`config.mk`:
```
export PLATFORM = asap7
export DESIGN_NAME = alu_issue
export DESIGN_NICKNAME = d
export VERILOG_FILES = /design/src/rtl/rv32i_pkg.sv /design/src/rtl/alu_decoder.sv /design/src/rtl/alu_issue.sv
export SDC_FILE = /design/constraint.sdc
export NUM_CORES = 1
export LEC_CHECK = 0
export BUFFER_PORTS_ARGS = -buffer_cell BUFx2_ASAP7_75t_R
export CAP_MARGIN = 0
export CORE_ASPECT_RATIO = 0.9
export CORE_MARGIN = 1
export CORE_UTILIZATION = 56
export CORNER = BC
export CTS_BUF_LIST = BUFx4_ASAP7_75t_R BUFx8_ASAP7_75t_R
export DETAILED_ROUTE_END_ITERATION = 16
export GPL_ROUTABILITY_DRIVEN = 0
export PLACE_DENSITY = 0.89
export SLEW_MARGIN = 20
export SYNTH_ARGS = -nofsm -noshare
export SYNTH_HDL_FRONTEND = slang
export SYNTH_HIERARCHICAL = 1
export SYNTH_MINIMUM_KEEP_SIZE = 0
export SYNTH_SLANG_ARGS = --single-unit
```
`constraint.sdc`:
```
# times in ps, capacitances in fF
create_clock -name clk -period 530 [get_ports clk]
set_clock_uncertainty 20 [all_clocks]
set_input_delay 26.5 -clock clk [delete_from_list [all_inputs] [get_ports clk]]
set_output_delay 26.5 -clock clk [all_outputs]
set_load 5 [all_outputs]
```
`src/rtl/rv32i_pkg.sv`:
```
// Shared RV32I types: datapath width, ALU opcodes, major opcodes.
// Also holds the operand-select enums used between decode and issue.
package rv32i_pkg;

   localparam int DPW = 32;

   typedef enum logic [3:0] {
      ADD_OP,
      SUB_OP,
      SLL_OP,
      SLT_OP,
      SLTU_OP,
      XOR_OP,
      SRL_OP,
      SRA_OP,
      OR_OP,
      AND_OP
   } alu_op_t;

   localparam logic [6:0] OPC_OP     = 7'b0110011;
   localparam logic [6:0] OPC_OP_IMM = 7'b0010011;
   localparam logic [6:0] OPC_LUI    = 7'b0110111;
   localparam logic [6:0] OPC_AUIPC  = 7'b0010111;

   localparam logic [6:0] F7_BASE = 7'b0000000;
   localparam logic [6:0] F7_ALT  = 7'b0100000;

   typedef enum logic [1:0] {
      A_RS1,
      A_PC,
      A_ZERO
   } a_sel_t;

   typedef enum logic {
      B_RS2,
      B_IMM
   } b_sel_t;

   // funct3 to operation with funct7 = 0000000
   function automatic alu_op_t base_op(input logic [2:0] f3);
      alu_op_t op;
      case (f3)
         3'd0:    op = ADD_OP;
         3'd1:    op = SLL_OP;
         3'd2:    op = SLT_OP;
         3'd3:    op = SLTU_OP;
         3'd4:    op = XOR_OP;
         3'd5:    op = SRL_OP;
         3'd6:    op = OR_OP;
         default: op = AND_OP;
      endcase
      return op;
   endfunction

endpackage

```
`src/rtl/alu_decoder.sv`:
```
// Combinational decode of OP, OP-IMM, LUI and AUIPC for the integer ALU.
// In: instr. Out: opcode, a_sel, b_sel, imm, rd_we, illegal.
module alu_decoder
   import rv32i_pkg::*;
(
   input  logic [31:0]    instr,
   output alu_op_t        opcode,
   output a_sel_t         a_sel,
   output b_sel_t         b_sel,
   output logic [DPW-1:0] imm,
   output logic           rd_we,
   output logic           illegal
);

   logic [6:0] opc;
   logic [2:0] f3;
   logic [6:0] f7;

   assign opc = instr[6:0];
   assign f3  = instr[14:12];
   assign f7  = instr[31:25];

   always_comb begin
      opcode  = ADD_OP;
      a_sel   = A_ZERO;
      b_sel   = B_IMM;
      imm     = '0;
      illegal = 1'b0;
      unique case (1'b1)
         (opc == OPC_OP): begin
            a_sel = A_RS1;
            b_sel = B_RS2;
            if (f7 == F7_BASE)
               opcode = base_op(f3);
            else if (f7 == F7_ALT && f3 == 3'd0)
               opcode = SUB_OP;
            else if (f7 == F7_ALT && f3 == 3'd5)
               opcode = SRA_OP;
            else
               illegal = 1'b1;
         end
         (opc == OPC_OP_IMM): begin
            a_sel  = A_RS1;
            opcode = base_op(f3);
            imm    = {{(DPW-12){instr[31]}}, instr[31:20]};
            // shifts reuse the upper immediate bits as funct7
            if (f3 == 3'd1 || f3 == 3'd5) begin
               imm = {{(DPW-5){1'b0}}, instr[24:20]};
               if (f3 == 3'd5 && f7 == F7_ALT)
                  opcode = SRA_OP;
               else if (f7 != F7_BASE)
                  illegal = 1'b1;
            end
         end
         (opc == OPC_LUI): begin
            imm = DPW'({instr[31:12], 12'b0});
         end
         (opc == OPC_AUIPC): begin
            a_sel = A_PC;
            imm   = DPW'({instr[31:12], 12'b0});
         end
         default: illegal = 1'b1;
      endcase
      // illegal entries carry ADD with zero operands
      if (illegal) begin
         opcode = ADD_OP;
         a_sel  = A_ZERO;
         b_sel  = B_IMM;
         imm    = '0;
      end
      rd_we = !illegal && (instr[11:7] != 5'd0);
   end

endmodule

```
`src/rtl/alu_issue.sv`:
```
// ALU decode-and-issue stage: source mux, write-back bypass, 1-entry reg.
// In: instr/pc/rs data/fwd, handshakes. Out: opr_a/b, opcode, rd, illegal.
module alu_issue
   import rv32i_pkg::*;
(
   input  logic           clk,
   input  logic           rst,
   input  logic           flush,
   input  logic           in_valid,
   output logic           in_ready,
   input  logic [31:0]    instr,
   input  logic [DPW-1:0] pc,
   output logic [4:0]     rs1_addr,
   output logic [4:0]     rs2_addr,
   input  logic [DPW-1:0] rs1_data,
   input  logic [DPW-1:0] rs2_data,
   input  logic           fwd_valid,
   input  logic [4:0]     fwd_addr,
   input  logic [DPW-1:0] fwd_data,
   output logic           ex_valid,
   input  logic           ex_ready,
   output logic [DPW-1:0] opr_a,
   output logic [DPW-1:0] opr_b,
   output alu_op_t        opcode,
   output logic [4:0]     rd_addr,
   output logic           rd_we,
   output logic           illegal
);

   alu_op_t        dec_op;
   a_sel_t         a_sel;
   b_sel_t         b_sel;
   logic [DPW-1:0] dec_imm;
   logic           dec_we;
   logic           dec_ill;
   logic [DPW-1:0] rs1_val;
   logic [DPW-1:0] rs2_val;
   logic [DPW-1:0] a_val;
   logic [DPW-1:0] b_val;
   logic           accept;

   alu_decoder u_dec (
      .instr   (instr),
      .opcode  (dec_op),
      .a_sel   (a_sel),
      .b_sel   (b_sel),
      .imm     (dec_imm),
      .rd_we   (dec_we),
      .illegal (dec_ill)
   );

   assign rs1_addr = instr[19:15];
   assign rs2_addr = instr[24:20];
   assign in_ready = !flush && (!ex_valid || ex_ready);
   assign accept   = in_valid && in_ready;

   // x0 reads as zero and never takes a bypass hit
   always_comb begin
      rs1_val = '0;
      rs2_val = '0;
      if (rs1_addr != 5'd0)
         rs1_val = (fwd_valid && fwd_addr == rs1_addr) ? fwd_data : rs1_data;
      if (rs2_addr != 5'd0)
         rs2_val = (fwd_valid && fwd_addr == rs2_addr) ? fwd_data : rs2_data;
   end

   always_comb begin
      unique case (a_sel)
         A_RS1:   a_val = rs1_val;
         A_PC:    a_val = pc;
         default: a_val = '0;
      endcase
      b_val = (b_sel == B_RS2) ? rs2_val : dec_imm;
   end

   always_ff @(posedge clk) begin
      if (rst) begin
         ex_valid <= 1'b0;
         opr_a    <= '0;
         opr_b    <= '0;
         opcode   <= ADD_OP;
         rd_addr  <= 5'd0;
         rd_we    <= 1'b0;
         illegal  <= 1'b0;
      end else if (flush) begin
         ex_valid <= 1'b0;
      end else if (accept) begin
         ex_valid <= 1'b1;
         opr_a    <= a_val;
         opr_b    <= b_val;
         opcode   <= dec_op;
         rd_addr  <= instr[11:7];
         rd_we    <= dec_we;
         illegal  <= dec_ill;
      end else if (ex_valid && ex_ready) begin
         ex_valid <= 1'b0;
      end
   end

endmodule

```
# Yosys cells after proc, flatten, opt, wreduce, memory -nomap -nowiden

Index checks and enable logic that the tools add are counted.

Flip-flop bits (word level): 76
Word-level logic and storage cells: 77

Equality and inequality tests: 14
Mux-type cells: 30
Bitwise gates (word level): 1
Reduce and logical (&&, ||, !) cells: 25

Operator list:

| cell                                                | number |
|---|---|
| two-way mux 32 bit                                  | 7 |
| case mux 32 bit (2 select lines)                    | 2 |
| case mux 4 bit (7 select lines)                     | 1 |
| equality test 7 x 6 -> 1 bit, second input constant | 3 |
| two-way mux 4 bit                                   | 5 |
| nonzero test 5 bit                                  | 3 |
| equality test 7 x 5 -> 1 bit, second input constant | 2 |
| equality test 5 bit                                 | 2 |
| two-way mux 1 bit                                   | 10 |
| equality test 3 bit, second input constant          | 3 |
| logical AND 1 bit                                   | 8 |
| case mux 4 bit (2 select lines)                     | 1 |
| logical NOT 7 bit                                   | 1 |
| nonzero test 7 bit                                  | 1 |
| equality test 3 x 2 -> 1 bit, second input constant | 2 |
| OR reduction 2 bit                                  | 3 |
| case mux 2 bit (2 select lines)                     | 1 |
| equality test 3 x 1 -> 1 bit, second input constant | 1 |
| logical NOT 1 bit                                   | 3 |
| logical NOT 3 bit                                   | 1 |
| two-way mux 3 bit                                   | 1 |
| case mux 1 bit (3 select lines)                     | 1 |
| equality test 2 x 1 -> 1 bit, second input constant | 1 |
| logical NOT 2 bit                                   | 1 |
| other kinds (5)                                     | 6 |

# Depth between registers and ports, before layout

Depth after elaboration: 9
Depth in mapped cells: 12

# By module

The synthesis kept the hierarchy.

Modules (own cells, without submodules):

| module      | times used | cells each | area each (µm²) | sequential area each (µm²) |
|---|---|---|---|---|
| alu_issue   | 1          | 676        | 75.801          | 22.162 |
| alu_decoder | 1          | 89         | 8.938           | 0.000 |

# Worst setup path before layout

OpenSTA, ideal clock, no wires.

Path kind: input to register
Start: input instr[14]
End: register opr_b[10]
Arrival time: 229.2 ps
Setup slack: 270.7 ps
Cell stages on the path: 12
Cells stage by stage: BUFx3 XOR2x1 OAI21x1 AO21x1 OA211x2 BUFx6f NAND2x1 INVx1 OA21x2 BUFx2 OA21x2 OA211x2

Word-level cells in the longest chain between the ends: 8
Elaborated cells on any way between the ends: 17

Ends and longest elaborated chain:

| what                              | line                                                    | source |
|---|---|---|
| start, declared                   | alu_issue.sv:11                                         | `input logic [31:0] instr,` |
| equality test 3 bit               | alu_decoder.sv:37, alu_decoder.sv:47, alu_decoder.sv:49 |  |
| logical AND 1 bit                 | alu_decoder.sv:37, alu_decoder.sv:49                    |  |
| two-way mux 1 bit                 | alu_decoder.sv:37                                       | `else if (f7 == F7_ALT && f3 == 3'd5)` |
| two-way mux 1 bit                 | alu_decoder.sv:35                                       | `else if (f7 == F7_ALT && f3 == 3'd0)` |
| two-way mux 1 bit                 | alu_decoder.sv:33                                       | `if (f7 == F7_BASE)` |
| case mux 1 bit (3 select lines) * | alu_decoder.sv:29                                       | `unique case (1'b1)` |
| two-way mux 1 bit *               | alu_decoder.sv:65                                       | `if (illegal) begin` |
| via b_sel                         | alu_issue.sv:32                                         | `b_sel_t b_sel;` |
| two-way mux 32 bit *              | alu_issue.sv:73                                         | `b_val = (b_sel == B_RS2) ? rs2_val : dec_imm;` |
| end signal, assigned              | alu_issue.sv:90                                         | `opr_b <= b_val;` |
| end, declared                     | alu_issue.sv:23                                         | `output logic [DPW-1:0] opr_b,` |

The timed path passes the listed nets; every way through them passes the cells marked *.
A chain may end at the register's enable or synchronous reset.

# Final worst setup path

Start: input instr[13]
End: register opr_a[25]

Word-level cells in the longest chain between the ends: 9
Elaborated cells on any way between the ends: 16

Ends and longest elaborated chain:

| what                                                              | line                                                    | source |
|---|---|---|
| equality test 3 bit                                               | alu_decoder.sv:37, alu_decoder.sv:47, alu_decoder.sv:49 |  |
| logical AND 1 bit                                                 | alu_decoder.sv:37, alu_decoder.sv:49                    |  |
| two-way mux 1 bit                                                 | alu_decoder.sv:37                                       |  |
| two-way mux 1 bit                                                 | alu_decoder.sv:35                                       |  |
| two-way mux 1 bit                                                 | alu_decoder.sv:33                                       |  |
| case mux 1 bit (3 select lines) *                                 | alu_decoder.sv:29                                       |  |
| two-way mux 2 bit *                                               | alu_decoder.sv:65                                       |  |
| via a_sel[1]                                                      | alu_issue.sv:31                                         | `a_sel_t a_sel;` |
| equality test 2 x 1 -> 1 bit or logical NOT 2 bit (tied branches) | alu_issue.sv:68                                         | `unique case (a_sel)` |
| case mux 32 bit (2 select lines) *                                | alu_issue.sv:68                                         |  |
| end signal, assigned                                              | alu_issue.sv:89                                         | `opr_a <= a_val;` |
| end, declared                                                     | alu_issue.sv:22                                         | `output logic [DPW-1:0] opr_a,` |

Marks and branches as above.

==> qor.yml <==
synth:
  synth_warnings: 33
  synthesis.nets: 936
  syn_avg_cell_area_sq_um: 0.1108
  async_reset_ff_frac: 0
  syn_inst: 765
  synth_cell_types: 30
  syn_area_sq_um: 84.74
  ys_seq_elements: 76
  synth-main-ff-cell: "DFFHQNx1"
  seq_area_frac_synth: 0.2615
floorplanning:
  io_pins: 258
  std_cell_rows: 42
  die_h_um: 13.67
  initial_core_util: 0.5790
  coreArea_sq_um: 146.4
  fp.dieW_um: 14.97
  die_area_sq_um: 204.6
power:
  p_per_area_nw_per_um2: 5529
  p_total_uw: 586.7
  power.share.clock: 0.239
  p_int_uw: 391.1
  ir_worst_vdd_mv: 2.401
  switchingPower_uw: 195.5
  p_leak_uw: 0.06919
  sequentialPowerShare: 0.402
  combinationalPowerShare: 0.360
  swShare: 0.3332
setup_path:
  cpPeakStageDelay_ps: 83
  cp-end-kind: "register"
  r2r-start: "ex_valid"
  cp_data_required_time_ps: 551
  critPathKind: "in2reg"
  r2r_cells: 6
  start_kind: "primary input"
  crit_chain: "BUFx2 > BUFx2 > INVx1 > NAND2x1 > AO21x1 > OA211x2 > NAND2x1 > INVx1 > AND3x1 > OA21x2 > OA211x2 > BUFx2"
  reg2reg_slack_ps: 276
  path_common_cell: "BUFx2"
  critPathSlowestCell: "AND3x1"
  critical_path_arrival_ps: 316
  rr_endpoint: "opr_b[26]"
  worstPathMaxFanout: 32
  critPathTopFamily: "simple AND/OR/NAND/NOR gates"
  worst-path-stages: 12
  critical_path_buf_inv_count: 5
clocking:
  cts_buffer_depth: 2
  cts.sink_count: 76
  clk_pin_slew_ps: 21
  post_cts_resized: 0
  cts_buffers: 9
  cts-root-buf: "BUFx4"
  htree_levels: 3
  insertion_delay_ps: 49
  cts_tree: "built"
timing:
  worst_slack_ps: 234.7
  hold_viol_final: 0
  slew_headroom: 0.4260
  tightest_slew_ps: 183.7
  holdWs_ps: 1.285
  slew_viol_final: 0
  finalSetupTns_ps: 0
  period_share: 0.5571
  rsz0062_at_grt: "no"
  min_period_ps: 295.3
  setup_viol: 0
  timing.fmax_mhz: 3387
grt:
  use_m4: 0.06477
  grt_pass1_wl_um: 3904
  grt_overflow_total: 0
  grt_max_degree: 77
  grt_pass1_vias: 7710
  track_usage: 0.1515
  grt_util_m3: 0.2835
  top_usage_layer: "M2"
  grtUsagem2: 0.3428
final_layout:
  area_delta_synth_final_pct: 25.22
  fin_nets: 1190
  layout-drive-gt1-share: 0.6045
  n_fill_cell: 791
  diodes: 0
routing:
  viasPerCell: 7.709
  wl_m3_um: 1176
  antenna_left: 0
  wl_m4_um: 452
  vias: 8542
  wl_per_cell_um: 2.420
  wl_um: 2681
  drc: 0
  drtPass1Iterations: 4
  wl_m2_um: 877
  drtIter0Drc: 239
min_path:
  hold_class: "in2reg"
  whs_path_depth: 4
  hold_start: "rs1_data[30]"
  holdPathEnd: "opr_a[30]"
run:
  max-cap-violations: 0
placed_design:
  post-place-ws_ps: 201.6
  port_buffers: 257
  dp_hpwl_um: 1895
run_status:
  outcome: "finished, final reports clean"
-- flip-flops by register name (all words and copies together), names as in the netlist --
name and cells:
rd_addr 5, illegal 1, ex_valid 1, rd_we 1, opcode 4, opr_a 32
opr_b 32
-- per-layer routing --
layer,part of all wire,vias up
M7,0,-
M6,0.0011,0
M5,0.064,4
M4,0.17,171
M3,0.44,861
M2,0.33,4315
M1,-,3191
-- worst max path at each step --
stage | startpoint | endpoint | slack [ps]
final | instr[13] | opr_a[25] | 235
after global routing | instr[13] | opr_a[25] | 230
after CTS | ex_valid | in_ready | 250
after detailed placement | instr[25] | opr_a[24] | 202
after global placement | instr[25] | opr_a[22] | 204
after floorplan | instr[14] | opr_b[10] | 271
-- kinds of logic (layout without fill, tap and decap cells) --
group,count (synthesis),in the layout,synth area share
buffers and inverters,174,433,0.1254
AO/OA/AOI/OAI,377,377,0.4425
flip-flops,76,76,0.2615
AND/OR/NAND/NOR,119,119,0.1344
XOR/XNOR,19,19,0.03613
-- cell usage in the layout (no fill, tap or decap), types with 6 or more instances in the layout --
master      n
AND3x1     68
OA21x2    131
DFFHQNx1   76
OA211x2    78
AND2x2     13
XNOR2x2    10
AO21x2     19
NAND2x1    10
BUFx2     323
BUFx4       9
AO21x1    147
AND3x2      6
XOR2x2      8
INVx1      89
-- worst reg2reg max path, stage by stage (launching register included) --
cell and delay, ps:
DFFHQNx1 42, NOR2x1 18, NOR2x2 13, NAND2x2 29
BUFx3 50, AO21x1 52, OA211x2 21
-- cell usage after synthesis (4+ instances only) --
| library cell | count | area, sq um |
|---|---|---|
| AND2x2 | 13 | 1.137 |
| AND3x1 | 68 | 5.949 |
| AND3x2 | 6 | 0.6124 |
| AO21x1 | 147 | 12.86 |
| AO21x2 | 19 | 1.939 |
| BUFx2 | 66 | 4.811 |
| BUFx3 | 13 | 1.137 |
| DFFHQNx1 | 76 | 22.16 |
| INVx1 | 89 | 3.893 |
| NAND2x1 | 11 | 0.9623 |
| OA211x2 | 78 | 9.098 |
| OA21x2 | 131 | 13.37 |
| OR4x1 | 4 | 0.4082 |
| XNOR2x2 | 10 | 1.604 |
| XOR2x2 | 8 | 1.283 |
-- power groups by stage --
| stage | sequential (uW) | clock [uW] | combinational (uW) |
|---|---|---|---|
| global route | 236 | 145 | 218 |
| detailed placement | 244 | 0 | 198 |
| global placement | 243 | 0 | 197 |
| finish | 236 | 140 | 211 |
| floorplan | 243 | 0 | 143 |
| CTS | 236 | 139 | 206 |
-- metrics by stage --
step / area, sq um / std cells / util
after CTS: 104.8 / 1090 / 0.7161
after detailed placement: 99.74 / 1026 / 0.6815
after floorplan: 84.74 / 765 / -
after global routing: 106.1 / 1108 / 0.7250
after global placement: 99.74 / 1026 / 0.6815
final: 106.1 / 1108 / 0.7250
-- area by class of cell --
type | instances | area [sq um] | area share
Tap cell | 84 | 2.449 | 0.02308
Clock inverter | 6 | 0.4666 | 0.004397
Clock buffer | 10 | 1.094 | 0.01031
Inverter | 89 | 3.893 | 0.03669
Multi-Input combinational cell | 515 | 52.07 | 0.4907
Sequential cell | 76 | 22.16 | 0.2088
Timing Repair Buffer | 328 | 23.98 | 0.2260
-- timing repair --
| item | 4_1_cts | 5_1_grt |
|---|---|---|
| hold endpoints to repair | 40 | 15 |
| endpoints found under the setup margin | 0 | 0 |
| setup buffers | 0 | 0 |
| hold buffers | 48 | 18 |
Note: power is estimated with default switching activity, not from simulation.
